[config.mk]
export PLATFORM = asap7
export DESIGN_NAME = vec_issue_queue_flat
export DESIGN_NICKNAME = d
export VERILOG_FILES = /design/src/rtl/vec_issue_queue_pkg.sv /design/src/rtl/vec_issue_queue_if.sv /design/src/rtl/viq_fifo.sv /design/src/rtl/vec_issue_queue.sv /design/src/flat_wrapper.sv
export SDC_FILE = /design/constraint.sdc
export NUM_CORES = 1
export LEC_CHECK = 0
export ABC_AREA = 1
export BUFFER_PORTS_ARGS = -buffer_cell BUFx4_ASAP7_75t_R
export CORE_MARGIN = 1.5
export CORE_UTILIZATION = 50
export CORNER = TC
export DETAILED_ROUTE_END_ITERATION = 16
export PLACE_DENSITY = 0.77
export SYNTH_ARGS = -nofsm -noshare
export SYNTH_HDL_FRONTEND = slang
export SYNTH_HIERARCHICAL = 1
export SYNTH_MINIMUM_KEEP_SIZE = 0
export SYNTH_SLANG_ARGS = --single-unit
[constraint.sdc]
# times in ps, capacitances in fF
create_clock -name CLK -period 1240 [get_ports CLK]
set_input_delay 124 -clock CLK [delete_from_list [all_inputs] [get_ports CLK]]
set_output_delay 124 -clock CLK [all_outputs]
set_load 10 [all_outputs]
[src/rtl/vec_issue_queue_pkg.sv]
// Shared definitions for the vector issue queue: bridge bus structs, SEW codes, queue entry.
package vec_issue_queue_pkg;

  localparam int unsigned VIQ_VL_W  = 8;
  // Width of the tag field carried inside a queue entry; the top's TAG_W must match.
  localparam int unsigned VIQ_TAG_W = 3;

  // Element width codes carried on DEC_SEW / CORE_ISSUE.sew.
  localparam logic [2:0] SEW_E8  = 3'd0;
  localparam logic [2:0] SEW_E16 = 3'd1;
  localparam logic [2:0] SEW_E32 = 3'd2;
  localparam logic [2:0] SEW_E64 = 3'd3;

  typedef struct packed {
    logic                valid;
    logic [31:0]         instr;
    logic [VIQ_VL_W-1:0] vl;
    logic [2:0]          sew;
  } core_issue_bus;

  typedef struct packed {
    logic        valid;
    logic [63:0] data;
  } core_completed_bus;

  typedef struct packed {
    logic [31:0]          instr;
    logic [VIQ_VL_W-1:0]  vl;
    logic [2:0]           sew;
    logic [VIQ_TAG_W-1:0] tag;
  } viq_entry_t;

endpackage

[src/rtl/vec_issue_queue_if.sv]
// Decode / bridge / writeback signal bundle of the vector issue queue.
// slave: the queue itself; master: the surrounding core and bridge.
interface vec_issue_queue_if #(
  parameter int unsigned TAG_W = vec_issue_queue_pkg::VIQ_TAG_W
);
  import vec_issue_queue_pkg::*;

  logic                DEC_VALID;
  logic [31:0]         DEC_INSTR;
  logic [VIQ_VL_W-1:0] DEC_VL;
  logic [2:0]          DEC_SEW;
  logic                DEC_READY;
  logic                FLUSH;
  core_issue_bus       CORE_ISSUE;
  logic                CORE_HALT;
  core_completed_bus   CORE_COMPLETED;
  logic                WB_VALID;
  logic [63:0]         WB_DATA;
  logic [TAG_W-1:0]    WB_TAG;
  logic                ERR_STRAY;

  modport slave (
    input  DEC_VALID, DEC_INSTR, DEC_VL, DEC_SEW, FLUSH, CORE_HALT, CORE_COMPLETED,
    output DEC_READY, CORE_ISSUE, WB_VALID, WB_DATA, WB_TAG, ERR_STRAY
  );

  modport master (
    output DEC_VALID, DEC_INSTR, DEC_VL, DEC_SEW, FLUSH, CORE_HALT, CORE_COMPLETED,
    input  DEC_READY, CORE_ISSUE, WB_VALID, WB_DATA, WB_TAG, ERR_STRAY
  );

endinterface

[src/rtl/viq_fifo.sv]
// Synchronous FIFO with push/pop/flush and occupancy count. Pointers carry one extra
// wrap bit so full and empty are told apart by the MSB. A flush in the same cycle as a
// pop lets the pop complete and discards everything behind it.
module viq_fifo #(
  parameter type         T     = logic [7:0],
  parameter int unsigned Depth = 4,
  localparam int unsigned IdxW = $clog2(Depth),
  localparam int unsigned PtrW = IdxW + 1
) (
  input  logic            clk_i,
  input  logic            rst_i,
  input  logic            push_i,
  input  T                wdata_i,
  input  logic            pop_i,
  input  logic            flush_i,
  output T                rdata_o,
  output logic [PtrW-1:0] count_o,
  output logic            full_o
);

  T                mem_q [Depth];
  logic [PtrW-1:0] wptr_q, wptr_d;
  logic [PtrW-1:0] rptr_q, rptr_d;
  logic            empty;
  logic            do_push;
  logic            do_pop;

  // Occupancy flags and pointer next-state.
  always_comb begin
    empty   = (wptr_q == rptr_q);
    full_o  = (wptr_q[PtrW-1] != rptr_q[PtrW-1]) && (wptr_q[IdxW-1:0] == rptr_q[IdxW-1:0]);
    count_o = wptr_q - rptr_q;
    rdata_o = mem_q[rptr_q[IdxW-1:0]];
    do_pop  = pop_i && !empty;
    do_push = push_i && !full_o && !flush_i;
    rptr_d  = do_pop ? rptr_q + PtrW'(1) : rptr_q;
    if (flush_i) begin
      wptr_d = rptr_d;
    end else begin
      wptr_d = do_push ? wptr_q + PtrW'(1) : wptr_q;
    end
  end

  // Pointer registers.
  always_ff @(posedge clk_i) begin
    if (rst_i) begin
      wptr_q <= '0;
      rptr_q <= '0;
    end else begin
      wptr_q <= wptr_d;
      rptr_q <= rptr_d;
    end
  end

  // Storage; contents need no reset since the pointers gate every read.
  always_ff @(posedge clk_i) begin
    if (do_push) begin
      mem_q[wptr_q[IdxW-1:0]] <= wdata_i;
    end
  end

endmodule

[src/rtl/vec_issue_queue.sv]
// Vector issue queue: buffers decoded vector instructions, issues them to the OVI bridge
// under CORE_HALT back-pressure, tracks issued tags in order and returns completions to
// writeback with their tag.
// Optional feature: define VIQ_BYPASS_EN for a zero-cycle decode->issue path when empty.
module vec_issue_queue
  import vec_issue_queue_pkg::*;
#(
  parameter int unsigned DEPTH        = 4,
  parameter int unsigned MAX_INFLIGHT = 4,
  parameter int unsigned TAG_W        = VIQ_TAG_W
) (
  input logic              CLK,
  input logic              RST,
  vec_issue_queue_if.slave bus
);

  localparam int unsigned QCntW   = $clog2(DEPTH) + 1;
  localparam int unsigned InfCntW = $clog2(MAX_INFLIGHT) + 1;

  viq_entry_t           dec_entry;
  viq_entry_t           head;
  logic [QCntW-1:0]     q_count;
  logic                 q_full;
  logic [InfCntW-1:0]   inf_count;
  logic                 inf_full;
  logic [TAG_W-1:0]     inf_head;
  logic [TAG_W-1:0]     inf_tag_in;
  logic                 q_nonempty;
  logic                 inf_nonempty;
  logic                 dec_ready;
  logic                 dec_fire;
  logic                 bypass;
  logic                 issue_fire;
  logic                 q_push;
  logic                 q_pop;
  logic                 inf_pop;
  core_issue_bus        issue;

  logic [TAG_W-1:0]     tag_cnt_q, tag_cnt_d;
  logic                 wb_valid_q, wb_valid_d;
  logic [63:0]          wb_data_q, wb_data_d;
  logic [TAG_W-1:0]     wb_tag_q, wb_tag_d;
  logic                 err_q, err_d;

  // Handshake, issue selection and FIFO control.
  always_comb begin
    q_nonempty   = (q_count != '0);
    inf_nonempty = (inf_count != '0);
    dec_ready    = !RST && !bus.FLUSH && !q_full;
    dec_fire     = bus.DEC_VALID && dec_ready;

    dec_entry.instr = bus.DEC_INSTR;
    dec_entry.vl    = bus.DEC_VL;
    dec_entry.sew   = bus.DEC_SEW;
    dec_entry.tag   = VIQ_TAG_W'(tag_cnt_q);

    issue.valid = !RST && q_nonempty && !inf_full;
    issue.instr = head.instr;
    issue.vl    = head.vl;
    issue.sew   = head.sew;
`ifdef VIQ_BYPASS_EN
    bypass = !RST && !q_nonempty && bus.DEC_VALID && !inf_full && !bus.FLUSH;
    if (bypass) begin
      issue.valid = 1'b1;
      issue.instr = bus.DEC_INSTR;
      issue.vl    = bus.DEC_VL;
      issue.sew   = bus.DEC_SEW;
    end
`else
    bypass = 1'b0;
`endif
    issue_fire = issue.valid && !bus.CORE_HALT;
    // A bypassed instruction that issues at once never touches the FIFO.
    q_push     = dec_fire && !(bypass && issue_fire);
    q_pop      = issue_fire && !bypass;
    inf_tag_in = bypass ? tag_cnt_q : TAG_W'(head.tag);
    inf_pop    = !RST && bus.CORE_COMPLETED.valid && inf_nonempty;
  end

  // Next-state for tag counter, writeback registers and the sticky stray flag.
  always_comb begin
    tag_cnt_d  = dec_fire ? tag_cnt_q + TAG_W'(1) : tag_cnt_q;
    wb_valid_d = inf_pop;
    wb_data_d  = inf_pop ? bus.CORE_COMPLETED.data : wb_data_q;
    wb_tag_d   = inf_pop ? inf_head : wb_tag_q;
    err_d      = err_q || (bus.CORE_COMPLETED.valid && !inf_nonempty);
  end

  // State registers; reset discards everything, FLUSH never reaches these.
  always_ff @(posedge CLK) begin
    if (RST) begin
      tag_cnt_q  <= '0;
      wb_valid_q <= 1'b0;
      wb_data_q  <= '0;
      wb_tag_q   <= '0;
      err_q      <= 1'b0;
    end else begin
      tag_cnt_q  <= tag_cnt_d;
      wb_valid_q <= wb_valid_d;
      wb_data_q  <= wb_data_d;
      wb_tag_q   <= wb_tag_d;
      err_q      <= err_d;
    end
  end

  viq_fifo #(
    .T     (viq_entry_t),
    .Depth (DEPTH)
  ) u_instr_fifo (
    .clk_i   (CLK),
    .rst_i   (RST),
    .push_i  (q_push),
    .wdata_i (dec_entry),
    .pop_i   (q_pop),
    .flush_i (bus.FLUSH),
    .rdata_o (head),
    .count_o (q_count),
    .full_o  (q_full)
  );

  viq_fifo #(
    .T     (logic [TAG_W-1:0]),
    .Depth (MAX_INFLIGHT)
  ) u_inflight_fifo (
    .clk_i   (CLK),
    .rst_i   (RST),
    .push_i  (issue_fire),
    .wdata_i (inf_tag_in),
    .pop_i   (inf_pop),
    .flush_i (1'b0),
    .rdata_o (inf_head),
    .count_o (inf_count),
    .full_o  (inf_full)
  );

  assign bus.DEC_READY  = dec_ready;
  assign bus.CORE_ISSUE = issue;
  assign bus.WB_VALID   = wb_valid_q;
  assign bus.WB_DATA    = wb_data_q;
  assign bus.WB_TAG     = wb_tag_q;
  assign bus.ERR_STRAY  = err_q;

endmodule

[src/flat_wrapper.sv]
// flat-port wrapper written by rule: the top's interface ports become plain ports
module vec_issue_queue_flat import vec_issue_queue_pkg::*;
#(
  parameter int unsigned DEPTH        = 4,
  parameter int unsigned MAX_INFLIGHT = 4,
  parameter int unsigned TAG_W        = VIQ_TAG_W
)
  (CLK, RST, bus_DEC_VALID, bus_DEC_INSTR, bus_DEC_VL, bus_DEC_SEW, bus_FLUSH, bus_CORE_HALT, bus_CORE_COMPLETED, bus_DEC_READY, bus_CORE_ISSUE, bus_WB_VALID, bus_WB_DATA, bus_WB_TAG, bus_ERR_STRAY);
  vec_issue_queue_if #(.TAG_W(TAG_W)) bus_i ();
  input logic CLK;
  input logic RST;
  input wire logic [$bits(bus_i.DEC_VALID)-1:0] bus_DEC_VALID;
  input wire logic [$bits(bus_i.DEC_INSTR)-1:0] bus_DEC_INSTR;
  input wire logic [$bits(bus_i.DEC_VL)-1:0] bus_DEC_VL;
  input wire logic [$bits(bus_i.DEC_SEW)-1:0] bus_DEC_SEW;
  input wire logic [$bits(bus_i.FLUSH)-1:0] bus_FLUSH;
  input wire logic [$bits(bus_i.CORE_HALT)-1:0] bus_CORE_HALT;
  input wire logic [$bits(bus_i.CORE_COMPLETED)-1:0] bus_CORE_COMPLETED;
  output wire logic [$bits(bus_i.DEC_READY)-1:0] bus_DEC_READY;
  output wire logic [$bits(bus_i.CORE_ISSUE)-1:0] bus_CORE_ISSUE;
  output wire logic [$bits(bus_i.WB_VALID)-1:0] bus_WB_VALID;
  output wire logic [$bits(bus_i.WB_DATA)-1:0] bus_WB_DATA;
  output wire logic [$bits(bus_i.WB_TAG)-1:0] bus_WB_TAG;
  output wire logic [$bits(bus_i.ERR_STRAY)-1:0] bus_ERR_STRAY;
  assign bus_i.DEC_VALID = bus_DEC_VALID;
  assign bus_i.DEC_INSTR = bus_DEC_INSTR;
  assign bus_i.DEC_VL = bus_DEC_VL;
  assign bus_i.DEC_SEW = bus_DEC_SEW;
  assign bus_i.FLUSH = bus_FLUSH;
  assign bus_i.CORE_HALT = bus_CORE_HALT;
  assign bus_i.CORE_COMPLETED = bus_CORE_COMPLETED;
  assign bus_DEC_READY = bus_i.DEC_READY;
  assign bus_CORE_ISSUE = bus_i.CORE_ISSUE;
  assign bus_WB_VALID = bus_i.WB_VALID;
  assign bus_WB_DATA = bus_i.WB_DATA;
  assign bus_WB_TAG = bus_i.WB_TAG;
  assign bus_ERR_STRAY = bus_i.ERR_STRAY;
  vec_issue_queue #(.DEPTH(DEPTH), .MAX_INFLIGHT(MAX_INFLIGHT), .TAG_W(TAG_W)) u_core (.CLK(CLK), .RST(RST), .bus(bus_i));
endmodule
==> impl_metrics.json, run 1 <==
{
  "worst_pin_slew_ps": 250,
  "outcome": "finished clean",
  "rsz0062_at_grt": "false",
  "fin_nets": 1986,
  "wl_per_cell_um": 2.14,
  "drt-total-wl_um": 4360,
  "grt_pass1_vias": 13300,
  "clock_latency_ps": 97,
  "synthTopCellsByCount": "330 x NAND2x1, 280 x DFFHQNx1, 251 x INVx1",
  "io_pins": 227,
  "ys_seq_elements": 280,
  "grt_pass1_wl_um": 6870,
  "clock-sinks": 280,
  "synth_comb_area_leader": "simple AND/OR/NAND/NOR gates",
  "groute.layer.m4.usage_pct": 2.75,
  "synth_cell_types": 26,
  "synth_top_area_cell": "DFFHQNx1",
  "cts_setup_buffers": 0,
  "worst_ep_required_time_ps": 1330,
  "period_needed_ps": 874,
  "worstReg2RegEnd": "u_core/u_instr_fifo/mem_q[2][32]$_DFFE_PP_",
  "tns_ps": 0,
  "netlist_area_sq_um": 207,
  "syn_to_final_growth_pct": 12.9,
  "cts_tree": "done",
  "core_area_sq_um": 406,
  "path_class": "register to register",
  "path_clk_slew_ps": 15,
  "io_buffers": 226,
  "yosys_most_used_dff": "DFFHQNx1",
  "synth_compound_area_share_pct": 22.5,
  "die_area_sq_um": 546,
  "num_vias": 14500,
  "skew_ps": 7.85,
  "synth_top_area_share_pct": 39.4,
  "ctsRootBufferMaster": "BUFx4",
  "drc": 0,
  "ir_drop_mv": 0.894,
  "gr-usage-all-layers_pct": 9.54,
  "drtAntennaViolNets": 0,
  "setup-violations-final": 0,
  "report.final.slew_viol_count": 0,
  "synth_nets": 1838,
  "synthTopCellsByArea": "DFFHQNx1 39%, NAND2x1 14%, AO21x1 10%, OR3x1 7.8%, INVx1 5.3%",
  "grt_start_max_net_pins": 187,
  "cts_resized": 0,
  "n_antenna_cell": 0,
  "fin_hold_ws_ps": 56.2,
  "synth-simple-area-share_pct": 25.7,
  "drt-pass1-iter-count": 4,
  "leakage_nw": 227,
  "hold_buffers": 0,
  "dpl_worst_slack_ps": 399,
  "start_kind": "register",
  "grt_most_used_layer": "M2",
  "cts_buffer_depth": 3,
  "timing.rr.start": "u_core/u_instr_fifo/rptr_q[0]$_SDFF_PP0_",
  "synth_most_common_cell": "NAND2x1",
  "finalCritPeriodShare_pct": 70.5,
  "hold_viol_final": 0,
  "initial_core_util_pct": 51.1,
  "crit_path_start": "u_core/u_instr_fifo/rptr_q[0]$_SDFF_PP0_",
  "power.density_nw_per_um2": 3110,
  "cp-end-kind": "register",
  "grt_overflow": 0,
  "drtIter0Drc": 352,
  "regToRegSetupSlack_ps": 366,
  "synthXorXnorAreaFrac_pct": 1.16,
  "ys_warn_count": 35,
  "grtUsagem3_pct": 18.5,
  "async_reset_ff_share_pct": 0,
  "max_clock_freq_ghz": 1.14,
  "dp_cells": 1979,
  "viasPerCell": 7.10,
  "critPathCapture": "u_core/u_instr_fifo/mem_q[2][32]$_DFFE_PP_",
  "fill_cells": 2132,
  "dp_hpwl_um": 2770,
  "layoutNonFillerInstCount": 2038,
  "avgSynthCellArea_sq_um": 0.120,
  "layout_setup_ws_ps": 366,
  "cts_made_buffers": 36,
  "use_m2_pct": 23.2,
  "arrival_ps": 964,
  "crit_path_max_fanout": 96,
  "row_count": 74,
  "max_cap_violations": 0,
  "drive_gt1_share_pct": 19.2,
  "relSlewSlack_pct": 21.9,
  "synth_cells": 1723,
  "synth-seq-area-share_pct": 39.4,
  "reg2reg_depth": 16,
  "fp.dieH_um": 23.4,
  "synth_fa_ha_area_share_pct": 0.197,
  "cts-htree-levels": 2,
  "hp-class": "input pin to register",
  "place_congestion": 0.548,
  "fp.dieW_um": 23.4
}
==> power breakdown <==
group | switching [mW] | leakage [nW] | internal, mW | total, mW
Clock | 0.0956 | 11.4 | 0.129 | 0.225
Combinational | 0.105 | 154 | 0.0762 | 0.181
Sequential | 0.0134 | 61.1 | 0.308 | 0.321
Total | 0.213 | 227 | 0.513 | 0.727
==> state kept, by name, summed over array words and instances, names as in the netlist <==
name,flops
u_core/bus.ERR_STRAY,1
u_core/bus.WB_DATA,64
u_core/bus.WB_TAG,3
u_core/bus.WB_VALID,1
u_core/tag_cnt_q,3
u_core/u_inflight_fifo/mem_q,12
u_core/u_inflight_fifo/rptr_q,3
u_core/u_inflight_fifo/wptr_q,3
u_core/u_instr_fifo/mem_q,184
u_core/u_instr_fifo/rptr_q,3
u_core/u_instr_fifo/wptr_q,3
==> worst min-delay path by stage <==
stage,start,endpoint,cells past startpoint
after global routing,bus_CORE_COMPLETED[62],u_core/bus.WB_DATA[62]$_SDFFE_PP0P_,3
final,bus_CORE_COMPLETED[62],u_core/bus.WB_DATA[62]$_SDFFE_PP0P_,3
after global placement,u_core/tag_cnt_q[1]$_SDFFE_PP0P_,u_core/tag_cnt_q[1]$_SDFFE_PP0P_,1
after floorplan,u_core/tag_cnt_q[1]$_SDFFE_PP0P_,u_core/tag_cnt_q[1]$_SDFFE_PP0P_,1
after CTS,bus_CORE_COMPLETED[49],u_core/bus.WB_DATA[49]$_SDFFE_PP0P_,3
after detailed placement,u_core/tag_cnt_q[1]$_SDFFE_PP0P_,u_core/tag_cnt_q[1]$_SDFFE_PP0P_,1
==> cells by family (layout without fill, tap and decap cells) <==
group	Yosys count	after routing
and+or+nand+nor	590	590
AOI/OAI and AO/OA	448	448
buffers and inverters	387	554
DFF	280	280
xor gates and xnor gates	15	15
adders and majority gates	2	2
other	1	1
==> metrics by stage <==
| step | cell area (sq um) | util (%) | power, mW |
|---|---|---|---|
| global placement | 224 | 55.3 | 0.510 |
| CTS | 233 | 57.4 | 0.730 |
| finish | 234 | 57.7 | 0.727 |
| global route | 234 | 57.7 | 0.747 |
| detailed placement | 224 | 55.3 | 0.511 |
| floorplan | 207 | - | 0.468 |
==> layout by cell type (no fill, tap or decap), types with 2 or more instances in the layout <==
cell type and instances:
FAx1 2, BUFx8 33, AND2x2 9, BUFx3 15, DFFHQNx1 279, AO21x1 237, OA21x2 16, OAI21x1 80
NOR2x1 25, NAND2x1 330, BUFx2 11, INVx1 250, XOR2x2 10, BUFx4 231, BUFx24 4, AND3x1 13
AOI21x1 66, NOR2x2 14, NAND2x2 4, XNOR2x2 5, BUFx4f 5, INVx3 2, NOR3x1 8, OR3x1 185
AO221x1 49
==> per-layer routing <==
layer,up-vias,routed length (um)
M2,7625,1720
M5,0,128
M7,-,0
M3,851,2030
M1,5844,-
M6,0,0
M4,148,478
==> layout make-up <==
cell class / instances / area, sq um / area share, %
multi-input combinational: 1055 / 103 / 43.9
clock inverter: 1 / 0.0729 / 0.0312
timing repair buffer: 244 / 25.4 / 10.9
tap: 148 / 4.32 / 1.85
tie: 1 / 0.0437 / 0.0187
inverter: 253 / 11.2 / 4.77
sequential: 280 / 81.7 / 34.9
clock buffer: 56 / 8.54 / 3.65
==> critical path: stages, from the launching register on <==
cell,delay [ps]
DFFHQNx2,137
XOR2x2,69
NOR2x2,18
AND2x2,22
INVx1,9
NAND2x1,22
NOR2x1,32
INVx1,17
AOI21x1,37
NAND2x2,15
BUFx6f,31
BUFx24,42
BUFx24,56
INVx4,87
BUFx3,115
AO21x1,41
NAND2x1,10
(Power assumes the default switching activity.)
==> run 2, diff against run 1 <==
Settings changed: PLACE_DENSITY 0.77 to 0.8.
Clock period 1240 ps to 785 ps, I/O delays scaled along.
==> run 2 against run 1 <==
Net effect:
- the run now ends with slew limit unresolved
- critical path type is now register to output port
- sequential power up 58%
- critical path depth down 10
- count of clock-buffer cells in the layout up 9
- via count up 1.7%
- largest power group unchanged
- clock skew up 1.2 ps
- sequential share of layout area down 0.28 points
==> impl_metrics.json, run 2 (synthesized netlist as in run 1, its figures left out) <==
{
  "outcome": "finished, violations left",
  "violations": "slew limit",
  "io_buffers": 226,
  "largest_reg_flops": 184,
  "max_clock_freq_ghz": 1.58,
  "rsz0062_at_grt": "false",
  "path_class": "register to output port",
  "crit_path_max_fanout": 51,
  "power.share.clock_pct": 33.3,
  "switching_share_pct": 29.1,
  "drt-pass1-iter-count": 4,
  "drtAntennaViolNets": 0,
  "seqPwrFrac_pct": 42.6,
  "wirelength_m2_um": 1720,
  "clock-sinks": 280,
  "final_common_cell": "NAND2x1",
  "start_kind": "register",
  "dp_hpwl_um": 2840,
  "relSlewSlack_pct": -18.2,
  "hp-class": "input pin to register",
  "path_clk_slew_ps": 15,
  "power.density_nw_per_um2": 5050,
  "stdcell_area_sq_um": 236,
  "initial_core_util_pct": 51.1,
  "fin_nets": 2000,
  "leakage_nw": 228,
  "grt_pass1_vias": 13400,
  "clock_latency_ps": 100,
  "final_cell_mix": "330 x NAND2x1, 279 x DFFHQNx1, 250 x INVx1",
  "tns_ps": 0,
  "crit_top_cell": "BUFx3",
  "fp.dieW_um": 23.4,
  "hold_viol_final": 0,
  "wl_m4_um": 531,
  "place_congestion": 0.540,
  "ir_drop_mv": 1.84,
  "critical_path.max_stage_delay_ps": 94,
  "arrival_ps": 553,
  "viasPerCell": 7.14,
  "gr-usage-all-layers_pct": 9.58,
  "n_antenna_cell": 0,
  "drt-total-wl_um": 4410,
  "dpl_worst_slack_ps": 257,
  "fp.dieH_um": 23.4,
  "switching_power_uw": 346,
  "ctsRootBufferMaster": "BUFx4",
  "cts_resized": 0,
  "crit_slowest_cell": "NOR2x1",
  "m3WireLength_um": 2010,
  "core_area_sq_um": 406,
  "grt_overflow": 0,
  "cp-end-kind": "output port",
  "worst_pin_slew_ps": 378,
  "cts_buffer_depth": 3,
  "cts_setup_buffers": 0,
  "wl_per_cell_um": 2.14,
  "p_int_uw": 845,
  "worst_ep_required_time_ps": 707,
  "report.final.slew_viol_count": 55,
  "max_cap_violations": 0,
  "num_vias": 14700,
  "cts-htree-levels": 2,
  "grt_pass1_wl_um": 6880,
  "grt_start_max_net_pins": 186,
  "cts_made_buffers": 37,
  "drtIter0Drc": 489,
  "die_area_sq_um": 546,
  "skew_ps": 9.02,
  "dpl_cell_area_sq_um": 225,
  "drc": 0,
  "drive_gt1_share_pct": 20.1,
  "finalCritPeriodShare_pct": 80.4,
  "layout_setup_ws_ps": 153,
  "crit_chain": "BUFx3 -> INVx2 -> NOR2x1 -> BUFx3 -> AO221x1 -> BUFx4",
  "cts_tree": "done",
  "setup-violations-final": 0,
  "period_needed_ps": 632,
  "comb_power_share_pct": 24.2,
  "io_pins": 227,
  "syn_to_final_growth_pct": 13.8,
  "row_count": 74
}
## run 2: power groups by stage
stage | Combinational (mW) | Clock [mW] | Sequential (mW)
floorplan | 0.221 | 0 | 0.517
global placement | 0.286 | 0 | 0.519
detailed placement | 0.287 | 0 | 0.520
CTS | 0.289 | 0.401 | 0.507
global route | 0.299 | 0.416 | 0.508
finish | 0.288 | 0.397 | 0.507
## run 2: timing repair
item                                    4_1_cts  5_1_grt
endpoints found under the hold margin         0       14
hold buffers                                  0       14
endpoints found under the setup margin        0        0
## run 2: metal layers
layer	GRT usage, %	part of all wire (%)	up-vias
M1	-	-	5880
M2	23.5	39	7790
M3	18.1	46	908
M4	3.15	12	136
M5	2.15	3.4	2
M6	0	0	0
M7	0	0	-
## run 2: final timing paths
kind / start / end / slack, ps / cells after the start
setup / recovery: u_core/u_instr_fifo/rptr_q[0]$_SDFF_PP0_ / bus_CORE_ISSUE[42] / 153 / 6
hold / removal: RST / u_core/u_instr_fifo/wptr_q[1]$_SDFFE_PP0P_ / 10 / 2
setup reg to reg: u_core/u_instr_fifo/wptr_q[0]$_SDFFE_PP0P_ / u_core/u_instr_fifo/mem_q[1][8]$_DFFE_PP_ / 189 / 12
hold reg to reg: u_core/tag_cnt_q[1]$_SDFFE_PP0P_ / u_core/tag_cnt_q[1]$_SDFFE_PP0P_ / 59 / 1
## run 2: layout make-up
class                           count  area, sq um
Fill cell                        2047          170
Multi-Input combinational cell   1055          103
Sequential cell                   280         81.7
Timing Repair Buffer              257         25.8
Inverter                          253         11.2
Clock buffer                       65         9.99
Tap cell                          148         4.32
Clock inverter                      1        0.117
Tie cell                            1       0.0437
## run 2: worst max-delay path: cells and delay by family (launching register included)
kind            cells  cell delay [ps]
compound gates      1               41
flops               1               58
simple gates        1               94
buf+inv             4              236
## run 2: stage by stage
stage	util, %	std cells	power, mW	hold slack, ps
6_report	58.1	2060	1.19	9.89
5_1_grt	58.1	2060	1.22	0.0844
4_1_cts	57.9	2046	1.20	2.40
3_5_place_dp	55.4	1980	0.808	59.0
3_3_place_gp	55.4	1980	0.806	58.8
2_1_floorplan	-	1723	0.739	56.6
==> run 3, diff against run 2 <==
Settings changed: ABC_AREA 1 to 0, PLACE_DENSITY 0.8 to 0.81.
Clock period 785 ps to 520 ps, I/O delays scaled along.
==> run 3 against run 2 <==
Net effect:
- the run ends with slew limit, setup timing unresolved
- combinational power up 110%
- worst hold slack worse by 4.2 ps
- routed wire length shrank 7.9%
- synthesized cell count decreased by 18%
- flip-flop and latch count unchanged
- via count fell by 10%
- register-to-register slack worse by 150 ps
- sequential share of layout area rose by 1.4 points
- global-route usage shrank 0.59 points
- non-clock buffer count is 132 higher
- count of clock-buffer cells in the layout decreased by 10
- critical path type unchanged
- total power rose by 68%
==> impl_metrics.json, run 3 <==
{
  "final_cell_mix": "278 x DFFHQNx1, 231 x BUFx4, 202 x NOR2x1",
  "largest_reg_flops": 184,
  "skew_ps": 6.30,
  "synth_cells": 1405,
  "final_common_cell": "DFFHQNx1",
  "drtIter0Drc": 308,
  "layout_setup_ws_ps": -3.37,
  "synth_fa_ha_area_share_pct": 0.215,
  "drtAntennaViolNets": 0,
  "max_cap_violations": 0,
  "clock_latency_ps": 93,
  "hp-class": "input pin to register",
  "synth_compound_area_share_pct": 28.8,
  "syn_to_final_growth_pct": 19.4,
  "fp.dieW_um": 22.5,
  "grt_pass1_vias": 12000,
  "setup-violations-final": 6,
  "drt-pass1-iter-count": 4,
  "ys_warn_count": 35,
  "io_pins": 227,
  "avgSynthCellArea_sq_um": 0.135,
  "wl_per_cell_um": 2.15,
  "utilization_pct": 60.8,
  "violations": "slew limit, setup timing",
  "cts_resized": 0,
  "fp.dieH_um": 22.5,
  "grt_overflow": 0,
  "netlist_area_sq_um": 190,
  "fin_hold_ws_ps": 5.72,
  "ctsRootBufferMaster": "BUFx4",
  "cts_tree": "done",
  "outcome": "finished, violations left",
  "start_kind": "register",
  "clock-sinks": 280,
  "synth_cell_types": 40,
  "place_congestion": 0.533,
  "period_needed_ps": 523,
  "fin_nets": 1840,
  "max_clock_freq_ghz": 1.91,
  "cts-htree-levels": 2,
  "initial_core_util_pct": 50.9,
  "worst_ep_required_time_ps": 468,
  "fill_cells": 1626,
  "die_area_sq_um": 505,
  "drc": 0,
  "io_buffers": 226,
  "synth_most_common_cell": "DFFHQNx1",
  "synth_top_area_share_pct": 43.0,
  "hold_viol_final": 0,
  "leakage_nw": 215,
  "async_reset_ff_share_pct": 0,
  "synth-simple-area-share_pct": 16.9,
  "report.final.slew_viol_count": 34,
  "drive_gt1_share_pct": 41.1,
  "synth-seq-area-share_pct": 43.0,
  "ir_drop_mv": 2.24,
  "path_class": "register to output port",
  "synthXorXnorAreaFrac_pct": 1.44,
  "dp_cells": 1683,
  "synthTopCellsByCount": "280 x DFFHQNx1, 202 x NOR2x1, 191 x AO21x1",
  "row_count": 71,
  "cp-end-kind": "output port",
  "cts_buffer_depth": 3,
  "grt_pass1_wl_um": 6100,
  "core_area_sq_um": 373,
  "synthTopCellsByArea": "DFFHQNx1 43%, NOR2x1 9.3%, AO21x1 8.8%, AO21x2 6.6%, AOI211x1 6.3%",
  "n_antenna_cell": 0,
  "dp_hpwl_um": 2460,
  "grt_start_max_net_pins": 141,
  "relSlewSlack_pct": -8.83,
  "synth_comb_area_leader": "compound AO/OA/AOI/OAI gates",
  "rsz0062_at_grt": "false",
  "yosys_most_used_dff": "DFFHQNx1",
  "viasPerCell": 6.99,
  "finalCritPeriodShare_pct": 101,
  "worst_pin_slew_ps": 348,
  "arrival_ps": 471,
  "path_clk_slew_ps": 15,
  "ys_seq_elements": 280,
  "finalPower_mw": 2.01,
  "num_vias": 13200,
  "layoutNonFillerInstCount": 1887,
  "drt-total-wl_um": 4070,
  "crit_path_max_fanout": 140,
  "cts_made_buffers": 35,
  "synth_top_area_cell": "DFFHQNx1",
  "power.density_nw_per_um2": 8860,
  "gr-usage-all-layers_pct": 8.99
}
[run 3: cell count changes after synthesis, moves of 50 or more]
cell,delta
NAND2x1,-272
OR3x1,-179
NOR2x1,+177
AO21x2,+122
INVx1,-107
AOI211x1,+68
AOI21x1,-64
OA211x2,+50
OR2x2,+50
[run 3: cell type report]
class | instances | area [sq um] | area share [%]
inverter | 146 | 6.44 | 2.85
clock buffer | 55 | 8.33 | 3.68
timing repair buffer | 389 | 35.8 | 15.8
clock inverter | 2 | 0.146 | 0.0644
sequential | 280 | 81.7 | 36.1
tie | 2 | 0.0875 | 0.0386
tap | 142 | 4.14 | 1.83
multi-input combinational | 871 | 89.9 | 39.7
[run 3: timing repair]
action | in CTS | in global routing
hold buffers | 110 | 37
setup buffers | 0 | 0
endpoints found under the hold margin | 239 | 38
[run 3: power by group]
group / leakage (nW) / internal (mW) / switching [mW]
clock network: 11.2 / 0.299 / 0.225
logic: 142 / 0.281 / 0.312
registers: 62.0 / 0.811 / 0.0784
total: 215 / 1.39 / 0.615
[run 3: worst paths after layout]
path,startpoint,end,slack [ps],depth (start not counted)
worst max-delay path,u_core/u_instr_fifo/rptr_q[1]$_SDFF_PP0_,bus_CORE_ISSUE[14],-3,5
worst min-delay path,RST,u_core/u_instr_fifo/rptr_q[1]$_SDFF_PP0_,6,3
worst min register to register,u_core/bus.ERR_STRAY$_SDFF_PP0_,u_core/bus.ERR_STRAY$_SDFF_PP0_,68,2
worst max register to register,u_core/u_instr_fifo/wptr_q[0]$_SDFFE_PP0P_,u_core/u_instr_fifo/mem_q[2][34]$_DFFE_PP_,37,11
[run 3: worst max-delay path, stage by stage (launching register included)]
cell	delay (ps)
DFFHQNx3	78
BUFx6f	57
NAND2x1	54
OA211x2	36
AO21x1	20
BUFx4	36
[run 3: layer usage]
| layer | routed length [um] | track usage, % | vias up | share of wire [%] |
|---|---|---|---|---|
| M6 | 0 | 0 | 0 | 0 |
| M1 | - | - | 5287 | - |
| M5 | 129 | 1.97 | 0 | 3.2 |
| M3 | 1890 | 17.4 | 771 | 47 |
| M2 | 1660 | 21.6 | 7019 | 41 |
| M7 | 0 | 0 | - | 0 |
| M4 | 383 | 2.92 | 119 | 9.4 |
[run 3: cell families after synthesis]
group                      after synthesis
and+or+nand+nor                        357
adders and majority gates                2
other                                    1
xor gates and xnor gates                17
DFF                                    280
buffers and inverters                  253
AOI/OAI and AO/OA                      495
[run 3: per-stage QoR]
stage	instance area [sq um]	TNS [ps]	worst slack, ps
after floorplan	190	0	86.1
after global routing	227	0	1.81
after global placement	207	0	76.4
after CTS	224	0	17.8
after detailed placement	207	0	69.0
final	227	-10.9	-3.37
